## src/rtl/regread_pkg.sv

```systemverilog
// rtl/regread_pkg.sv - shared constants and FSM state type for the register-read arbiter
package regread_pkg;

   localparam int NREQ   = 4;
   localparam int SEL_W  = 4;
   localparam int DATA_W = 32;

   typedef enum logic [1:0] {
      IDLE    = 2'd0,
      DRIVE   = 2'd1,
      CAPTURE = 2'd2
   } state_t;

endpackage

```

## src/rtl/rr_pick.sv

```systemverilog
// rtl/rr_pick.sv - combinational round-robin pick among four requesters
module rr_pick
   import regread_pkg::*;
(
   input  logic [NREQ-1:0] req,
   input  logic [1:0]      ptr,
   output logic [NREQ-1:0] grant,
   output logic [1:0]      idx
);

   logic       found;
   logic [1:0] cand;

   // Search from ptr upward, wrapping 3->0; the first set request wins.
   always_comb begin
      grant = '0;
      idx   = ptr;
      found = 1'b0;
      cand  = ptr;
      for (int k = 0; k < NREQ; k++) begin
         cand = ptr + 2'(k);
         if (!found && req[cand]) begin
            found       = 1'b1;
            idx         = cand;
            grant[cand] = 1'b1;
         end
      end
   end

endmodule

```

## src/rtl/regread_arbiter.sv

```systemverilog
// rtl/regread_arbiter.sv - three-state arbiter sharing one external 16:1 register mux
module regread_arbiter #(
   parameter int DATA_W = 32,
   parameter int SEL_W  = 4,
   parameter int NREQ   = 4
) (
   input  logic                  clk,
   input  logic                  rst,
   input  logic [NREQ-1:0]       req,
   input  logic [NREQ*SEL_W-1:0] addr,
   output logic [SEL_W-1:0]      sel,
   input  logic [DATA_W-1:0]     mux_data,
   output logic [NREQ-1:0]       gnt,
   output logic [NREQ-1:0]       ack,
   output logic [DATA_W-1:0]     rdata
);
   import regread_pkg::state_t;
   import regread_pkg::IDLE;
   import regread_pkg::DRIVE;
   import regread_pkg::CAPTURE;

   state_t           state;
   logic [1:0]       ptr;
   logic [1:0]       owner;
   logic [NREQ-1:0]  pick_grant;
   logic [1:0]       pick_idx;
   logic [SEL_W-1:0] addr_arr [NREQ];

   for (genvar i = 0; i < NREQ; i++) begin : g_addr
      assign addr_arr[i] = addr[i*SEL_W +: SEL_W];
   end

   rr_pick u_pick (
      .req   (req),
      .ptr   (ptr),
      .grant (pick_grant),
      .idx   (pick_idx)
   );

   // One transaction is IDLE (pick, latch address) -> DRIVE (mux settles) -> CAPTURE (ack pulse).
   always_ff @(posedge clk) begin
      if (rst) begin
         state <= IDLE;
         ptr   <= 2'd0;
         owner <= 2'd0;
         sel   <= '0;
         gnt   <= '0;
         ack   <= '0;
         rdata <= '0;
      end else begin
         case (state)
            IDLE: begin
               ack <= '0;
               if (|req) begin
                  owner <= pick_idx;
                  sel   <= addr_arr[pick_idx];
                  gnt   <= pick_grant;
                  state <= DRIVE;
               end
            end
            DRIVE: begin
               // gnt is the owner's one-hot code, so it doubles as the ack pattern.
               rdata <= mux_data;
               ack   <= gnt;
               gnt   <= '0;
               state <= CAPTURE;
            end
            CAPTURE: begin
               ack   <= '0;
               ptr   <= owner + 2'd1;
               state <= IDLE;
            end
            default: begin
               gnt   <= '0;
               ack   <= '0;
               state <= IDLE;
            end
         endcase
      end
   end

endmodule

```

## config.mk

```make
export PLATFORM = ihp-sg13g2
export DESIGN_NAME = regread_arbiter
export DESIGN_NICKNAME = d
export VERILOG_FILES = /design/src/rtl/regread_pkg.sv /design/src/rtl/rr_pick.sv /design/src/rtl/regread_arbiter.sv
export SDC_FILE = /design/constraint.sdc
export NUM_CORES = 1
export LEC_CHECK = 0
export ABC_AREA = 1
export BUFFER_PORTS_ARGS = -buffer_cell sg13g2_buf_4
export CORE_MARGIN = 24
export CORE_UTILIZATION = 47
export DETAILED_ROUTE_END_ITERATION = 12
export PLACE_DENSITY = 0.77
export SLEW_MARGIN = 25
export SYNTH_ARGS = -nofsm -noshare
export SYNTH_HDL_FRONTEND = slang
export SYNTH_HIERARCHICAL = 1
export SYNTH_SLANG_ARGS = --single-unit
```

## constraint.sdc

```tcl
create_clock -name clk -period 1.4 [get_ports clk]
set_input_delay 0.42 -clock clk [delete_from_list [all_inputs] [get_ports clk]]
set_output_delay 0.42 -clock clk [all_outputs]
set_load 0.02 [all_outputs]
```

## Word-level counts from Yosys, hierarchy flattened

Index checks and enable logic that the tools add are counted.

- Register bits after elaboration: 50
- Input port bits: 54
- Output and inout port bits: 44
- Word-level logic and storage cells: 77

- Add/subtract/negate cells: 4
- Magnitude comparators: 9
- Eq/ne operators: 3
- Muxes and demuxes: 33
- Bitwise gates (word level): 6
- Reductions and logical operators: 15

Operator list:

| kind | number |
|---|---|
| $mux W4 | 7 |
| $lt A2 B3 Y1 const B | 4 |
| $or A4 B4 Y4 | 3 |
| $mux W1 | 11 |
| $bmux W1 S2 | 4 |
| $bmux W4 S2 | 1 |
| $demux W1 S2 | 4 |
| $ge A2 B1 Y1 const B | 4 |
| $mux W2 | 4 |
| $pmux W4 S2 | 1 |
| $logic_and A1 B1 Y1 | 7 |
| $add A2 B1 Y2 const B | 2 |
| $add A2 B2 Y2 const B | 2 |
| $pmux W2 S2 | 1 |
| $reduce_and A2 Y1 | 2 |
| $reduce_or A4 Y1 | 1 |
| $ge A3 B3 Y1 const B | 1 |
| $logic_not A1 Y1 | 3 |
| $not A2 Y3 | 1 |
| $eq A2 B1 Y1 const B | 1 |
| $eq A2 B2 Y1 const B | 1 |
| $logic_not A2 Y1 | 1 |
| $ne A2 B2 Y1 const B | 1 |
| $not A1 Y1 | 2 |
| $reduce_or A2 Y1 | 1 |

## Depth between registers and ports, before layout

Gate-level depths: netlist (run 1).

- Depth in word-level cells: 16
- Depth in mapped cells: 16
- Depth with buffers taken out: 15

## Modules after synthesis

Netlist (run 1), hierarchy kept.

By module, submodules not included:

| module | instances | cells each | area an instance (um^2) | seq. area each (um^2) |
|---|---|---|---|---|
| regread_arbiter | 1 | 275 | 4240.3 | 2449.4 |
| rr_pick | 1 | 79 | 703.9 | 0.0 |

## Least setup slack after synthesis (run 1)

Ideal clock, no wire load.

- Path type: input -> register
- From: input port req[2]
- To: register sel[0]
- Setup time: 118 ps
- Data arrival time: 1319 ps
- Data required time: 1282 ps
- Setup slack: -37 ps
- Cell stages on the path: 14
- Cell sequence: nand2_1 > nand2_1 > nand2_1 > nand2_1 > nand3_1 > nand3_1 > nand2_1 > buf_2 > nor2_1 > nor2_1 > nand2_1 > nand2_1 > nor2b_1 > nor2_1

- Cells in the longest elaborated chain, start to end: 16

RTL lines:

| element | RTL line | RTL |
|---|---|---|
| from (decl) | regread_arbiter.sv:9 | `input logic [NREQ-1:0] req,` |
| $bmux W1 S2 | rr_pick.sv:22 | `if (!found && req[cand]) begin` |
| $mux W1 (implied by the code) | rr_pick.sv:22 |  |
| $mux W1 | rr_pick.sv:22 |  |
| $logic_not A1 Y1 | rr_pick.sv:22 |  |
| $logic_and A1 B1 Y1 | rr_pick.sv:22 |  |
| $mux W1 | rr_pick.sv:22 |  |
| $logic_not A1 Y1 | rr_pick.sv:22 |  |
| $logic_and A1 B1 Y1 | rr_pick.sv:22 |  |
| $mux W1 | rr_pick.sv:22 |  |
| $logic_not A1 Y1 | rr_pick.sv:22 |  |
| $logic_and A1 B1 Y1 | rr_pick.sv:22 |  |
| $mux W2 (*) | rr_pick.sv:22 |  |
| named net pick_idx[0] | regread_arbiter.sv:26 | `logic [1:0] pick_idx;` |
| $not A2 Y3 (implied by the code) (*) | regread_arbiter.sv:56 | `sel <= addr_arr[pick_idx];` |
| $bmux W4 S2 (*) | regread_arbiter.sv:56 |  |
| $mux W4 (implied by the code) (*) (2 in a row) | regread_arbiter.sv:56 |  |
| to (signal assigned) | regread_arbiter.sv:56 |  |
| to (decl) | regread_arbiter.sv:11 | `output logic [SEL_W-1:0] sel,` |

The timed path passes the listed nets; every way through them passes the cells marked *. The select of a mux whose other input is x is not followed.
A chain may end at the register's enable or synchronous reset.

## Worst setup path in the final report (run 1)

- From: register ptr[0]
- To: register sel[2]

- Cells in the longest elaborated chain, start to end: 16

RTL lines:

| element | RTL line | RTL |
|---|---|---|
| from (decl) | regread_arbiter.sv:23 | `logic [1:0] ptr;` |
| from (signal assigned) | regread_arbiter.sv:70 | `ptr <= owner + 2'd1;` |
| branches (longest 11 deep; another with $add A2 B1 Y2) | n/a |  |
| $mux W2 (*) | rr_pick.sv:22 |  |
| named net pick_idx[0] | regread_arbiter.sv:26 |  |
| $not A2 Y3 (implied by the code) (*) | regread_arbiter.sv:56 |  |
| $bmux W4 S2 (*) | regread_arbiter.sv:56 |  |
| $mux W4 (implied by the code) (*) (2 in a row) | regread_arbiter.sv:56 |  |

Mark *: on every way through the listed nets, which the timed path passes. The select of a mux whose other input is x is not followed.

==> results.md, run 1 <==
| Group | Item | Reported |
| --- | --- | --- |
| status | Outcome | finished clean |
| floorplanning | Tap Count | 0 |
| timing | Post-layout worst setup margin | 0.642 ps |
| placed design | Placed cell area | 6870 um^2 |
| yosys | Combinational family with the most area after synthesis | simple AND/OR/NAND/NOR gates |
| clocking | Number of buffers created by CTS | 9 |
| power | Proportion of total power due to net switching | 22.1% |
| global routing | First-pass GRT wire length | 17.6 mm |
| timing | Setup repair after global routing missed its margin | yes |
| timing | Final count of hold timing violations | 0 |
| detailed routing | Remaining DRCs | 0 |
| global routing | GRT busiest layer | Metal2 |
| worst setup path | Reg-to-reg setup timing slack | 0.6 ps |
| cells and area | Final Instance Count excl. Fillers | 544 |
| global routing | All-Layer GR Usage | 7.01% |
| detailed routing | Post-DRT Antenna Nets | 0 |
| global routing | Number of global-route vias before repair | 2697 |
| job | Max-cap check violation count | 0 |
| yosys | Simple-Gate Fraction of Synth Area | 24.0% |
| worst setup path | Crit-path max FO | 8 |
| timing | Share of the clock period used by the worst path | 100% |
| clocking | Root Driver | sg13g2_buf_4 |
| cells and area | Synthesis-to-layout area growth | 44.8% |
| global routing | Global Route Metal3 Usage | 9.46% |
| timing | Fin Clk Skew | 6.30 ps |
| detailed routing | Routed length per placed instance | 20.5 um |
| yosys | Fraction of synthesized area in multiplexers | 0% |
| yosys | Top-area cell type share of the netlist area | 49.5% |
| yosys | Synth unique cells | 26 |
| timing | Final period demand of the worst path | 1400 ps |
| timing | Fmax | 715 MHz |
| clocking | Maximum level of the CTS H-tree | 3 |
| detailed routing | Drt pass-1 iters | 4 |
| worst hold path | Hold Startpoint | gnt[3]$_SDFFE_PP0P_ |
| yosys | Post-synthesis cell count | 354 |
| yosys | Top cells by area in the synthesized netlist | sg13g2_dfrbpq_1 50%, sg13g2_nand2_1 11%, sg13g2_inv_1 6.6%, sg13g2_a21oi_1 6.4%, sg13g2_o21ai_1 6.2% |
| worst setup path | Kind of start point of the critical path | flop |
| yosys | Mean instance size in the synthesized netlist | 14.0 um^2 |
| worst setup path | Required time reported for the critical path endpoint | 1520 ps |
| floorplanning | Die Y | 151 um |
| yosys | Cell taking the most area after synthesis | sg13g2_dfrbpq_1 |
| clocking | Worst-case clock buffer depth | 2 |
| detailed routing | Iteration-0 DRC count of the detailed router | 181 |
| placed design | DP Cell Count | 525 |
| power | Leakage | 0.234 uW |
| timing | Max-slew headroom | 93.5% |
| yosys | Cell with the most instances after synthesis | sg13g2_nand2_1 |
| power | Internal power | 2760 uW |
| global routing | Initial antenna violation count | 0 |
| cells and area | Final-stage net count | 594 |
| yosys | Total number of yosys warnings | 4 |
| floorplanning | Chip Width | 151 um |
| clocking | Hold buffer count at CTS | 0 |
| power | Net switching power figure | 783 uW |
| worst setup path | Crit. End Element | flop |
| floorplanning | Core outline area | 10000 um^2 |
| yosys | Number of flip-flops and latches in the synthesized netlist | 50 |
| power | Share of total power in sequential cells | 61.1% |
| cells and area | Diodes inserted | 0 |
| cells and area | Share of post-route cells with drive strength above 1 | 27.6% |
| detailed routing | Total via count in the routed design | 2555 |
| floorplanning | Floorplan die area | 22700 um^2 |
| worst hold path | Worst min-delay path category | reg2reg |
| yosys | Xor/xnor share of the synthesized area | 0.881% |
| clocking | Worst-skew pair later-pin latency | 230 ps |
| placed design | Final HPWL from detailed placement | 9.52 mm |
| global routing | Largest net degree at the start of global routing | 9 |
| floorplanning | Top Ports | 98 |
| worst setup path | Startpoint of the most critical setup path | ptr[0]$_SDFFE_PP0P_ |
| floorplanning | Rows | 26 |
| power | Part of the power in the clock network | 15.9% |
| global routing | GR Metal4 Demand/Resource | 0.268% |
| yosys | Fraction of the mapped netlist area in compound gates | 13.2% |
| cells and area | Layout Utilization | 71.2% |
| global routing | GRT Residual Overflow | 0 |
| worst setup path | Data arrival time of the worst path | 1520 ps |
| placed design | GPL Wtd Cong | 0.531 |
| placed design | Post-placement setup slack | -207 ps |
| power | Power per cell area | 495 nW/um^2 |
| detailed routing | Vias per cell | 4.70 |
| yosys | Primary FF master, synth | sg13g2_dfrbpq_1 |
| yosys | Most instantiated cells after synthesis | 74 x sg13g2_nand2_1, 60 x sg13g2_inv_1, 50 x sg13g2_dfrbpq_1 |
| placed design | Buffers added on ports | 97 |
| yosys | Netlist area before placement | 4940 um^2 |
| power | VDD IR max | 7020 uV |
| worst setup path | CP Class | reg2reg |
| clocking | # clock sinks | 50 |
| timing | Pins over their fanout limit | 0 |
| timing | Worst Tran Pin Value | 162 ps |
| cells and area | Fillers | 492 |
| clocking | Clock tree from TritonCTS | done |
| detailed routing | Final WL | 11.2 mm |
| clocking | Clock Pin Slew Worst Setup and Hold Paths | 50 ps |
| worst setup path | Reg-to-reg startpoint | ptr[0]$_SDFFE_PP0P_ |
| global routing | GR Layer Usage Metal2 | 19.6% |
| yosys | Sequential cell area fraction in the yosys report | 49.5% |
| timing | Post-Route Hold Slack | 302 ps |
| timing | Max-slew violations | 0 |
| timing | Setup violators final | 0 |
| cells and area | Summed area of non-filler cells in the final layout | 7160 um^2 |
| floorplanning | Initial core utilization | 49.2% |
| power | Gate power share | 23.0% |
[path summary, 6_finish.rpt]
path / endpoint / cells past startpoint
worst max-delay path: sel[2]$_SDFFE_PP0P_ / 14
worst min-delay path: ack[3]$_SDFF_PP0_ / 2
worst max register to register: sel[2]$_SDFFE_PP0P_ / 14
worst min register to register: ack[3]$_SDFF_PP0_ / 2
[through the flow]
| stage | power, uW | TNS, ps |
|---|---|---|
| global placement | 2950 | -642 |
| detailed placement | 2970 | -1070 |
| floorplan | 2610 | 0 |
| CTS | 3530 | -5.57 |
| finish | 3540 | 0 |
| global route | 3710 | -551 |
[critical path, stage by stage, from the launching register on]
cell,delay [ps]
sg13g2_dfrbpq_2,220
sg13g2_buf_1,90
sg13g2_xor2_1,140
sg13g2_nand2_1,90
sg13g2_nand2_2,40
sg13g2_nand3_1,130
sg13g2_nand3_1,90
sg13g2_nand2_2,120
sg13g2_buf_8,110
sg13g2_nor2_2,50
sg13g2_nor2_1,30
sg13g2_nand2_1,30
sg13g2_nand2_1,50
sg13g2_nor2b_1,60
sg13g2_nor2_1,40
[power groups by stage]
stage          registers, uW  logic [uW]  clock network (uW)
2_1_floorplan           2240         370                   0
3_3_place_gp            2190         760                   0
3_5_place_dp            2190         776                   0
4_1_cts                 2160         786                 579
5_1_grt                 2170         904                 638
6_report                2160         814                 563
[layer usage]
layer   vias up  wire [um]  part of all wire, %
Metal1     1466          -                    -
Metal3       39       4100                   37
Metal2     1050       6790                   61
Metal5        -          0                    0
Metal4        0        263                  2.4
[logic make-up after synthesis]
family / after synthesis
DFF: 50
AOI/OAI and AO/OA: 71
xor gates and xnor gates: 3
buffers and inverters: 80
other: 1
and+or+nand+nor: 149
[layout make-up]
| type | count | area (um^2) | share of cell area, % |
|---|---|---|---|
| repair buffers | 143 | 1890 | 26.4 |
| flip-flops and latches | 50 | 2450 | 34.3 |
| inverters | 63 | 354 | 4.94 |
| multi-input cells | 223 | 1940 | 27.0 |
| clock inverters | 6 | 32.7 | 0.456 |
| tie cells | 50 | 363 | 5.07 |
| clock buffers | 9 | 131 | 1.83 |
[what timing repair did]
action,in CTS,in global routing
pin swaps,3,16
resized for setup,4,16
endpoints found under the hold margin,0,0
endpoints found under the setup margin,4,9
setup buffers,5,2
[flip-flops by register name, indices dropped and copies added, names as in the netlist]
name / count
ptr: 2
gnt: 4
sel: 4
ack: 4
rdata: 32
state: 2
owner: 2
[cell usage in the layout, fill, tap and decap left out, types with 8 or more instances in the layout]
| master | synthesis | final |
|---|---|---|
| sg13g2_a21oi_1 | 35 | 35 |
| sg13g2_buf_1 | 5 | 32 |
| sg13g2_buf_4 | 0 | 107 |
| sg13g2_buf_8 | 5 | 8 |
| sg13g2_dfrbpq_1 | 50 | 48 |
| sg13g2_inv_1 | 60 | 65 |
| sg13g2_nand2_1 | 74 | 65 |
| sg13g2_nand2_2 | 3 | 12 |
| sg13g2_nand3_1 | 21 | 21 |
| sg13g2_nor2_1 | 30 | 25 |
| sg13g2_nor2_2 | 4 | 9 |
| sg13g2_o21ai_1 | 34 | 34 |
| sg13g2_tiehi | 1 | 50 |
Note: power is estimated with default switching activity, not from simulation.
==> run 2, diff against run 1 <==
--- a/config.mk
+++ b/config.mk
@@ -5,12 +5,13 @@
 export SDC_FILE = /design/constraint.sdc
 export NUM_CORES = 1
 export LEC_CHECK = 0
-export ABC_AREA = 1
 export BUFFER_PORTS_ARGS = -buffer_cell sg13g2_buf_4
+export CORE_ASPECT_RATIO = 0.75
 export CORE_MARGIN = 24
-export CORE_UTILIZATION = 47
+export CORE_UTILIZATION = 46
 export DETAILED_ROUTE_END_ITERATION = 12
-export PLACE_DENSITY = 0.77
+export PLACE_DENSITY = 0.76
+export RECOVER_POWER = 25
 export SLEW_MARGIN = 25
 export SYNTH_ARGS = -nofsm -noshare
 export SYNTH_HDL_FRONTEND = slang
==> results.md, run 2 <==
| Group | Item | Reported | Change |
| --- | --- | --- | --- |
| placed design | GPL Wtd Cong | 0.538 | was 0.531 |
| placed design | Buffers added on ports | 97 | unchanged |
| cells and area | Number of flip-flops in the largest register | 32 | unchanged |
| floorplanning | Top Ports | 98 | unchanged |
| worst setup path | CP Class | reg2reg | unchanged |
| floorplanning | Floorplan die area | 22600 um^2 | was 22700 um^2 |
| worst setup path | Kind of start point of the critical path | flop | unchanged |
| cells and area | Share of post-route cells with drive strength above 1 | 38.6% | was 27.6% |
| detailed routing | Metal3 layer wire length in the routed design | 5.07 mm | was 4.10 mm |
| timing | Fin Clk Skew | 4.91 ps | was 6.30 ps |
| detailed routing | Wire length on Metal2 | 5.18 mm | was 6.79 mm |
| yosys | Most instantiated cells after synthesis | 50 x sg13g2_dfrbpq_1, 37 x sg13g2_nand2_1, 35 x sg13g2_a21oi_2 | was 74 x sg13g2_nand2_1, 60 x sg13g2_inv_1, 50 x sg13g2_dfrbpq_1 |
| cells and area | Diodes inserted | 0 | unchanged |
| timing | Setup repair after global routing missed its margin | no | was yes |
| power | Proportion of total power due to net switching | 19.4% | was 22.1% |
| floorplanning | Die Y | 136 um | was 151 um |
| worst hold path | Hold Startpoint | gnt[3]$_SDFFE_PP0P_ | unchanged |
| clocking | Clock Pin Slew Worst Setup and Hold Paths | 50 ps | about the same |
| placed design | Final HPWL from detailed placement | 8.82 mm | was 9.52 mm |
| detailed routing | Remaining DRCs | 0 | unchanged |
| job | Max-cap check violation count | 0 | unchanged |
| timing | Post-layout worst setup margin | 152 ps | was 0.642 ps |
| placed design | Placed cell area | 6550 um^2 | was 6870 um^2 |
| power | Share of total power in sequential cells | 65.9% | was 61.1% |
| clocking | Worst-skew pair later-pin latency | 230 ps | about the same |
| clocking | Number of buffers created by CTS | 9 | unchanged |
| floorplanning | Core outline area | 9780 um^2 | was 10000 um^2 |
| clocking | Clock tree from TritonCTS | done | unchanged |
| yosys | Primary FF master, synth | sg13g2_dfrbpq_1 | unchanged |
| timing | Final count of hold timing violations | 0 | unchanged |
| yosys | Sequential cell area fraction in the yosys report | 51.3% | was 49.5% |
| worst setup path | Worst R2R Path Depth | 7 | was 14 |
| yosys | Total number of yosys warnings | 4 | unchanged |
| detailed routing | Drt pass-1 iters | 4 | unchanged |
| cells and area | Final-stage net count | 485 | was 594 |
| worst setup path | Buf+Inv Stages, Crit Path | 1 | was 2 |
| cells and area | Layout Utilization | 67.2% | was 71.2% |
| timing | Max-slew headroom | 89.7% | was 93.5% |
| power | Gate power share | 16.7% | was 23.0% |
| global routing | GRT Residual Overflow | 0 | unchanged |
| yosys | Number of flip-flops and latches in the synthesized netlist | 50 | unchanged |
| clocking | Maximum level of the CTS H-tree | 3 | unchanged |
| yosys | Synth unique cells | 29 | was 26 |
| power | VDD IR max | 8560 uV | was 7020 uV |
| worst setup path | Crit-path max FO | 8 | unchanged |
| global routing | All-Layer GR Usage | 6.34% | was 7.01% |
| yosys | Top cells by area in the synthesized netlist | sg13g2_dfrbpq_1 51%, sg13g2_a21oi_2 11%, sg13g2_nand2_2 6.8%, sg13g2_nand2_1 5.6%, sg13g2_o21ai_1 3.4% | was sg13g2_dfrbpq_1 50%, sg13g2_nand2_1 11%, sg13g2_inv_1 6.6%, sg13g2_a21oi_1 6.4%, sg13g2_o21ai_1 6.2% |
| yosys | Post-synthesis cell count | 257 | was 354 |
| placed design | Post-placement setup slack | -63.2 ps | was -207 ps |
| floorplanning | Rows | 22 | was 26 |
| yosys | Top-area cell type share of the netlist area | 51.3% | was 49.5% |
| timing | Share of the clock period used by the worst path | 89.1% | was 100% |
| power | Internal power | 2550 uW | was 2760 uW |
| power | Leakage | 0.240 uW | was 0.234 uW |
| timing | Worst Tran Pin Value | 259 ps | was 162 ps |
| global routing | Initial antenna violation count | 0 | unchanged |
| floorplanning | Chip Width | 166 um | was 151 um |
| timing | Max-slew violations | 0 | unchanged |
| detailed routing | Final WL | 10.3 mm | was 11.2 mm |
| worst setup path | Required time reported for the critical path endpoint | 1500 ps | was 1520 ps |
| detailed routing | Iteration-0 DRC count of the detailed router | 77 | was 181 |
| yosys | Cell taking the most area after synthesis | sg13g2_dfrbpq_1 | unchanged |
| worst setup path | Crit. End Element | flop | unchanged |
| yosys | Netlist area before placement | 4770 um^2 | was 4940 um^2 |
| worst setup path | Reg-to-reg setup timing slack | 150 ps | was 0.6 ps |
| detailed routing | Routed length per placed instance | 23.8 um | was 20.5 um |
| clocking | Postcts setup bufs | 0 | was 5 |
| global routing | Number of global-route vias before repair | 2470 | was 2697 |
| floorplanning | Initial core utilization | 48.8% | was 49.2% |
| power | Part of the power in the clock network | 17.4% | was 15.9% |
| power | Power per cell area | 481 nW/um^2 | was 495 nW/um^2 |
| clocking | Worst-case clock buffer depth | 2 | unchanged |
| worst setup path | Largest delay share family, worst path | flip-flops | was simple AND/OR/NAND/NOR gates |
| cells and area | Most frequent cells in the layout | 90 x sg13g2_buf_4, 50 x sg13g2_dfrbpq_1, 50 x sg13g2_tiehi | was 107 x sg13g2_buf_4, 65 x sg13g2_inv_1, 65 x sg13g2_nand2_1 |
| cells and area | Synthesis-to-layout area growth | 37.7% | was 44.8% |
| global routing | First-pass GRT wire length | 16.2 mm | was 17.6 mm |
| yosys | Mean instance size in the synthesized netlist | 18.6 um^2 | was 14.0 um^2 |
| yosys | Cell with the most instances after synthesis | sg13g2_dfrbpq_1 | was sg13g2_nand2_1 |
| clocking | Hold buffer count at CTS | 0 | unchanged |
| worst setup path | Data arrival time of the worst path | 1350 ps | was 1520 ps |
| cells and area | Summed area of non-filler cells in the final layout | 6570 um^2 | was 7160 um^2 |
| worst hold path | Number of cells traversed by the worst hold path | 1 | was 2 |
| detailed routing | Post-DRT Antenna Nets | 0 | unchanged |
| worst hold path | Worst min-delay path category | reg2reg | unchanged |
| cells and area | Most common library cell in the layout ignoring fill and taps | sg13g2_buf_4 | unchanged |
| power | Net switching power figure | 612 uW | was 783 uW |
| timing | Fmax | 801 MHz | was 715 MHz |
| timing | Pins over their fanout limit | 0 | unchanged |
| detailed routing | Metal4 wire len | 94 um | was 263 um |
| worst setup path | Chain of cells forming the critical path | nand2b_1, a21oi_1, a221oi_1, buf_4, mux4_1, nand3_1, a21oi_2 | was buf_1, xor2_1, nand2_1, nand2_2, nand3_1, nand3_1, nand2_2, buf_8, nor2_2, nor2_1, nand2_1, nand2_1, nor2b_1, nor2_1 |
| worst hold path | End point of the most critical hold path | ack[3]$_SDFF_PP0_ | unchanged |
| worst setup path | Max incr delay on CP | 270 ps | was 220 ps |
| timing | Final period demand of the worst path | 1250 ps | was 1400 ps |
| timing | Setup violators final | 0 | unchanged |
| status | Outcome | finished clean | unchanged |
| detailed routing | Vias per cell | 4.98 | was 4.70 |
| clocking | # clock sinks | 50 | unchanged |
| detailed routing | Total via count in the routed design | 2165 | was 2555 |
| worst setup path | Worst flop-to-flop path endpoint | sel[2]$_SDFFE_PP0P_ | unchanged |
| global routing | Largest net degree at the start of global routing | 9 | unchanged |
| clocking | Root Driver | sg13g2_buf_4 | unchanged |
| worst setup path | Critical Path Slowest Stage Cell | sg13g2_dfrbpq_1 | was sg13g2_dfrbpq_2 |
| worst setup path | Reg-to-reg startpoint | ptr[1]$_SDFFE_PP0P_ | was ptr[0]$_SDFFE_PP0P_ |
| cells and area | Largest Register | rdata | unchanged |
| floorplanning | Tap Count | 0 | unchanged |
| clocking | Post-cts sizing count | 0 | was 4 |
-- run 2: cell count changes after synthesis, sizes merged, moves of 3 or more --
cell,delta
inv,-58
nor2,-27
o21ai,-16
nand3,-15
a21oi,+12
nand2,-10
or2,+6
and2,+5
mux4,+4
a21o,+3
nand3b,+3
-- run 2: stage by stage --
step                hold slack, ps  TNS (ps)  cells  total power (uW)
finish                         294         0    435              3160
global placement               281      -161    420              2650
global route                   306         0    435              3290
detailed placement             281      -210    420              2660
floorplan                      296         0    306              2430
CTS                            296         0    435              3220
-- run 2: final cells by class --
class	instances	area, um^2
clock buffer	9	131
clock inverter	6	32.7
fill	498	3210
inverter	5	27.2
multi-input combinational	183	2010
sequential	50	2450
tie	50	363
timing repair buffer	132	1560
-- run 2: worst max-delay path by stage --
stage / slack, ps / from / cells after the start / end
2_1_floorplan: 40 / req[2] / 7 / sel[0]$_SDFFE_PP0P_
3_3_place_gp: -40 / req[2] / 8 / sel[3]$_SDFFE_PP0P_
3_5_place_dp: -60 / req[2] / 8 / sel[2]$_SDFFE_PP0P_
4_1_cts: 160 / ptr[1]$_SDFFE_PP0P_ / 7 / sel[2]$_SDFFE_PP0P_
5_1_grt: 60 / ptr[1]$_SDFFE_PP0P_ / 7 / sel[2]$_SDFFE_PP0P_
6_report: 150 / ptr[1]$_SDFFE_PP0P_ / 7 / sel[2]$_SDFFE_PP0P_
-- run 2: metal layers --
layer | share of wire [%] | vias up | track usage [%]
Metal5 | 0 | - | 0
Metal3 | 49 | 15 | 11.2
Metal2 | 50 | 941 | 14.6
Metal1 | - | 1209 | -
Metal4 | 0.91 | 0 | 0
-- run 2: cells by family (layout without fill, tap and decap cells) --
| logic type | count (synthesis) | in the layout | share of synthesized area [%] |
|---|---|---|---|
| mux | 4 | 4 | 3.19 |
| simple gates | 107 | 107 | 20.8 |
| xor+xnor | 1 | 1 | 0.304 |
| flops | 50 | 50 | 51.3 |
| buf+inv | 23 | 152 | 6.31 |
| other cells | 1 | 50 | 0.152 |
| compound gates | 71 | 71 | 17.9 |
-- run 2: power groups by stage --
| stage | Combinational [uW] | Sequential (uW) | Clock [uW] |
|---|---|---|---|
| 6_report | 530 | 2080 | 551 |
| 5_1_grt | 583 | 2090 | 619 |
| 4_1_cts | 554 | 2090 | 578 |
| 3_5_place_dp | 552 | 2110 | 0 |
| 3_3_place_gp | 543 | 2110 | 0 |
| 2_1_floorplan | 283 | 2150 | 0 |
==> run 3, diff against run 2 <==
--- a/config.mk
+++ b/config.mk
@@ -8,9 +8,10 @@
 export BUFFER_PORTS_ARGS = -buffer_cell sg13g2_buf_4
 export CORE_ASPECT_RATIO = 0.75
 export CORE_MARGIN = 24
-export CORE_UTILIZATION = 46
+export CORE_UTILIZATION = 30
 export DETAILED_ROUTE_END_ITERATION = 12
-export PLACE_DENSITY = 0.76
+export MAX_ROUTING_LAYER = Metal4
+export PLACE_DENSITY = 0.53
 export RECOVER_POWER = 25
 export SLEW_MARGIN = 25
 export SYNTH_ARGS = -nofsm -noshare
==> results.md, run 3 (synthesis results as in run 2) <==
| Group | Item | Reported | Change |
| --- | --- | --- | --- |
| status | Outcome | finished clean | unchanged |
| timing | Max-slew violations | 0 | unchanged |
| cells and area | Diodes inserted | 0 | unchanged |
| timing | Worst Tran Pin Value | 267 ps | was 259 ps |
| placed design | GPL Wtd Cong | 0.641 | was 0.538 |
| timing | Setup violators final | 0 | unchanged |
| clocking | Clock Pin Slew Worst Setup and Hold Paths | 30 ps | was 50 ps |
| clocking | Worst-case clock buffer depth | 2 | unchanged |
| cells and area | Synthesis-to-layout area growth | 39.9% | was 37.7% |
| detailed routing | Iteration-0 DRC count of the detailed router | 53 | was 77 |
| floorplanning | Top Ports | 98 | unchanged |
| timing | Fin Clk Skew | 2.95 ps | was 4.91 ps |
| cells and area | Final-stage net count | 486 | was 485 |
| power | VDD IR max | 12100 uV | was 8560 uV |
| worst setup path | Crit. End Element | flop | unchanged |
| timing | Pins over their fanout limit | 0 | unchanged |
| global routing | Largest net degree at the start of global routing | 9 | unchanged |
| cells and area | Share of post-route cells with drive strength above 1 | 37.8% | was 38.6% |
| worst setup path | Critical Path Slowest Stage Cell | sg13g2_mux4_1 | was sg13g2_dfrbpq_1 |
| clocking | Root Driver | sg13g2_buf_8 | was sg13g2_buf_4 |
| worst setup path | Max incr delay on CP | 230 ps | was 270 ps |
| floorplanning | Core outline area | 15400 um^2 | was 9780 um^2 |
| floorplanning | Die Y | 157 um | was 136 um |
| worst setup path | Chain of cells forming the critical path | buf_4, nor2b_1, a21o_1, a221oi_1, buf_4, mux4_1, nand3_1, a21oi_2 | was nand2b_1, a21oi_1, a221oi_1, buf_4, mux4_1, nand3_1, a21oi_2 |
| global routing | First-pass GRT wire length | 16.1 mm | was 16.2 mm |
| detailed routing | Remaining DRCs | 0 | unchanged |
| clocking | # clock sinks | 50 | unchanged |
| global routing | Initial antenna violation count | 0 | unchanged |
| clocking | Number of buffers created by CTS | 9 | unchanged |
| detailed routing | Drt pass-1 iters | 4 | unchanged |
| floorplanning | Initial core utilization | 31.0% | was 48.8% |
| placed design | DP Cell Count | 421 | was 420 |
| worst hold path | Worst min-delay path category | reg2reg | unchanged |
| worst setup path | Kind of start point of the critical path | primary input | was flop |
| placed design | Buffers added on ports | 97 | unchanged |
| global routing | All-Layer GR Usage | 6.72% | was 6.34% |
| detailed routing | Post-DRT Antenna Nets | 0 | unchanged |
| floorplanning | Floorplan die area | 30500 um^2 | was 22600 um^2 |
| clocking | Maximum level of the CTS H-tree | 3 | unchanged |
| job | Max-cap check violation count | 0 | unchanged |
| detailed routing | Routed length per placed instance | 24.5 um | was 23.8 um |
| worst setup path | Crit-path max FO | 5 | was 8 |
| cells and area | Most frequent cells in the layout | 79 x sg13g2_buf_4, 50 x sg13g2_dfrbpq_1, 50 x sg13g2_tiehi | was 90 x sg13g2_buf_4, 50 x sg13g2_dfrbpq_1, 50 x sg13g2_tiehi |
| worst setup path | CP Class | in2reg | was reg2reg |
| cells and area | Fillers | 937 | was 498 |
| timing | Final period demand of the worst path | 1320 ps | was 1250 ps |
| clocking | Hold buffer count at CTS | 0 | unchanged |
| timing | Post-Route Hold Slack | 286 ps | was 294 ps |
| floorplanning | Rows | 28 | was 22 |
| placed design | Final HPWL from detailed placement | 8.73 mm | was 8.82 mm |
| timing | Max-slew headroom | 89.4% | was 89.7% |
| floorplanning | Tap Count | 0 | unchanged |
| power | Power per cell area | 521 nW/um^2 | was 481 nW/um^2 |
| timing | Setup repair after global routing missed its margin | no | unchanged |
| detailed routing | Vias per cell | 4.98 | about the same |
| timing | Final count of hold timing violations | 0 | unchanged |
| worst setup path | Required time reported for the critical path endpoint | 1450 ps | was 1500 ps |
| global routing | Number of global-route vias before repair | 2436 | was 2470 |
| power | Leakage | 0.588 uW | was 0.240 uW |
| worst setup path | CP most frequent cell | sg13g2_buf_4 |  |
| cells and area | Most common library cell in the layout ignoring fill and taps | sg13g2_buf_4 | unchanged |
| cells and area | Largest Register | rdata | unchanged |
| clocking | Postcts setup bufs | 0 | unchanged |
| cells and area | Final Instance Count excl. Fillers | 436 | was 435 |
| detailed routing | Total via count in the routed design | 2171 | was 2165 |
| timing | Fmax | 755 MHz | was 801 MHz |
| detailed routing | Final WL | 10.7 mm | was 10.3 mm |
| timing | Share of the clock period used by the worst path | 94.6% | was 89.1% |
| clocking | Post-cts sizing count | 0 | unchanged |
| global routing | GRT Residual Overflow | 0 | unchanged |
| cells and area | Number of flip-flops in the largest register | 32 | unchanged |
| worst setup path | Data arrival time of the worst path | 1380 ps | was 1350 ps |
| clocking | Worst-skew pair later-pin latency | 180 ps | was 230 ps |
| clocking | Clock tree from TritonCTS | done | unchanged |
| floorplanning | Chip Width | 194 um | was 166 um |
run 3: cell count changes in the layout (fill, tap and decap cells not counted):
cell	change
sg13g2_nor2_1	+1
sg13g2_buf_4	-11
sg13g2_a21oi_2	+1
sg13g2_nor2_2	-1
sg13g2_buf_2	-3
sg13g2_buf_8	+11
sg13g2_a21oi_1	-1
sg13g2_buf_1	+4
run 3: layout make-up:
cell class / instances / area (um^2) / share of cell area, %
Clock buffer: 9 / 212 / 3.18
Inverter: 5 / 27.2 / 0.408
Timing Repair Buffer: 133 / 1580 / 23.7
Clock inverter: 6 / 32.7 / 0.489
Sequential cell: 50 / 2450 / 36.7
Tie cell: 50 / 363 / 5.43
Multi-Input combinational cell: 183 / 2010 / 30.1
run 3: worst max-delay path: cells and delay by family:
| family | cells | cell delay, ps |
|---|---|---|
| AOI/OAI and AO/OA | 3 | 350 |
| muxes | 1 | 230 |
| buffers and inverters | 2 | 240 |
| and+or+nand+nor | 2 | 140 |
run 3: per-layer routing:
layer / part of all wire, % / vias up / wire (um) / track usage (%)
Metal5: 0 / - / 0 / -
Metal2: 50 / 955 / 5310 / 10.6
Metal1: - / 1208 / - / -
Metal4: 0.23 / 0 / 24 / 0
Metal3: 50 / 8 / 5330 / 8.89
run 3: metrics by stage:
stage	util [%]	setup WS, ps	TNS, ps	power (uW)	area [um^2]
after detailed placement	42.8	-121	-475	2670	6590
after global placement	42.8	-110	-431	2670	6590
after CTS	44.4	69.6	0	3550	6830
final	43.4	75.8	0	3480	6680
after floorplan	-	39.2	0	2430	5130
after global routing	43.4	13.0	0	3630	6680
run 3: path summary, 6_finish.rpt:
| path | cells after the start | slack (ps) | start | to |
|---|---|---|---|---|
| worst max-delay path | 8 | 80 | req[2] | sel[1]$_SDFFE_PP0P_ |
| worst min-delay path | 1 | 290 | gnt[2]$_SDFFE_PP0P_ | ack[2]$_SDFF_PP0_ |
| worst max register to register | 7 | 180 | ptr[1]$_SDFFE_PP0P_ | sel[1]$_SDFFE_PP0P_ |
| worst min register to register | 1 | 290 | gnt[2]$_SDFFE_PP0P_ | ack[2]$_SDFF_PP0_ |
run 3: power breakdown:
| group | internal [uW] | switching [uW] | total [uW] |
|---|---|---|---|
| Combinational | 259 | 274 | 533 |
| Clock | 486 | 371 | 858 |
| Sequential | 2050 | 35.5 | 2090 |
| Total | 2800 | 681 | 3480 |
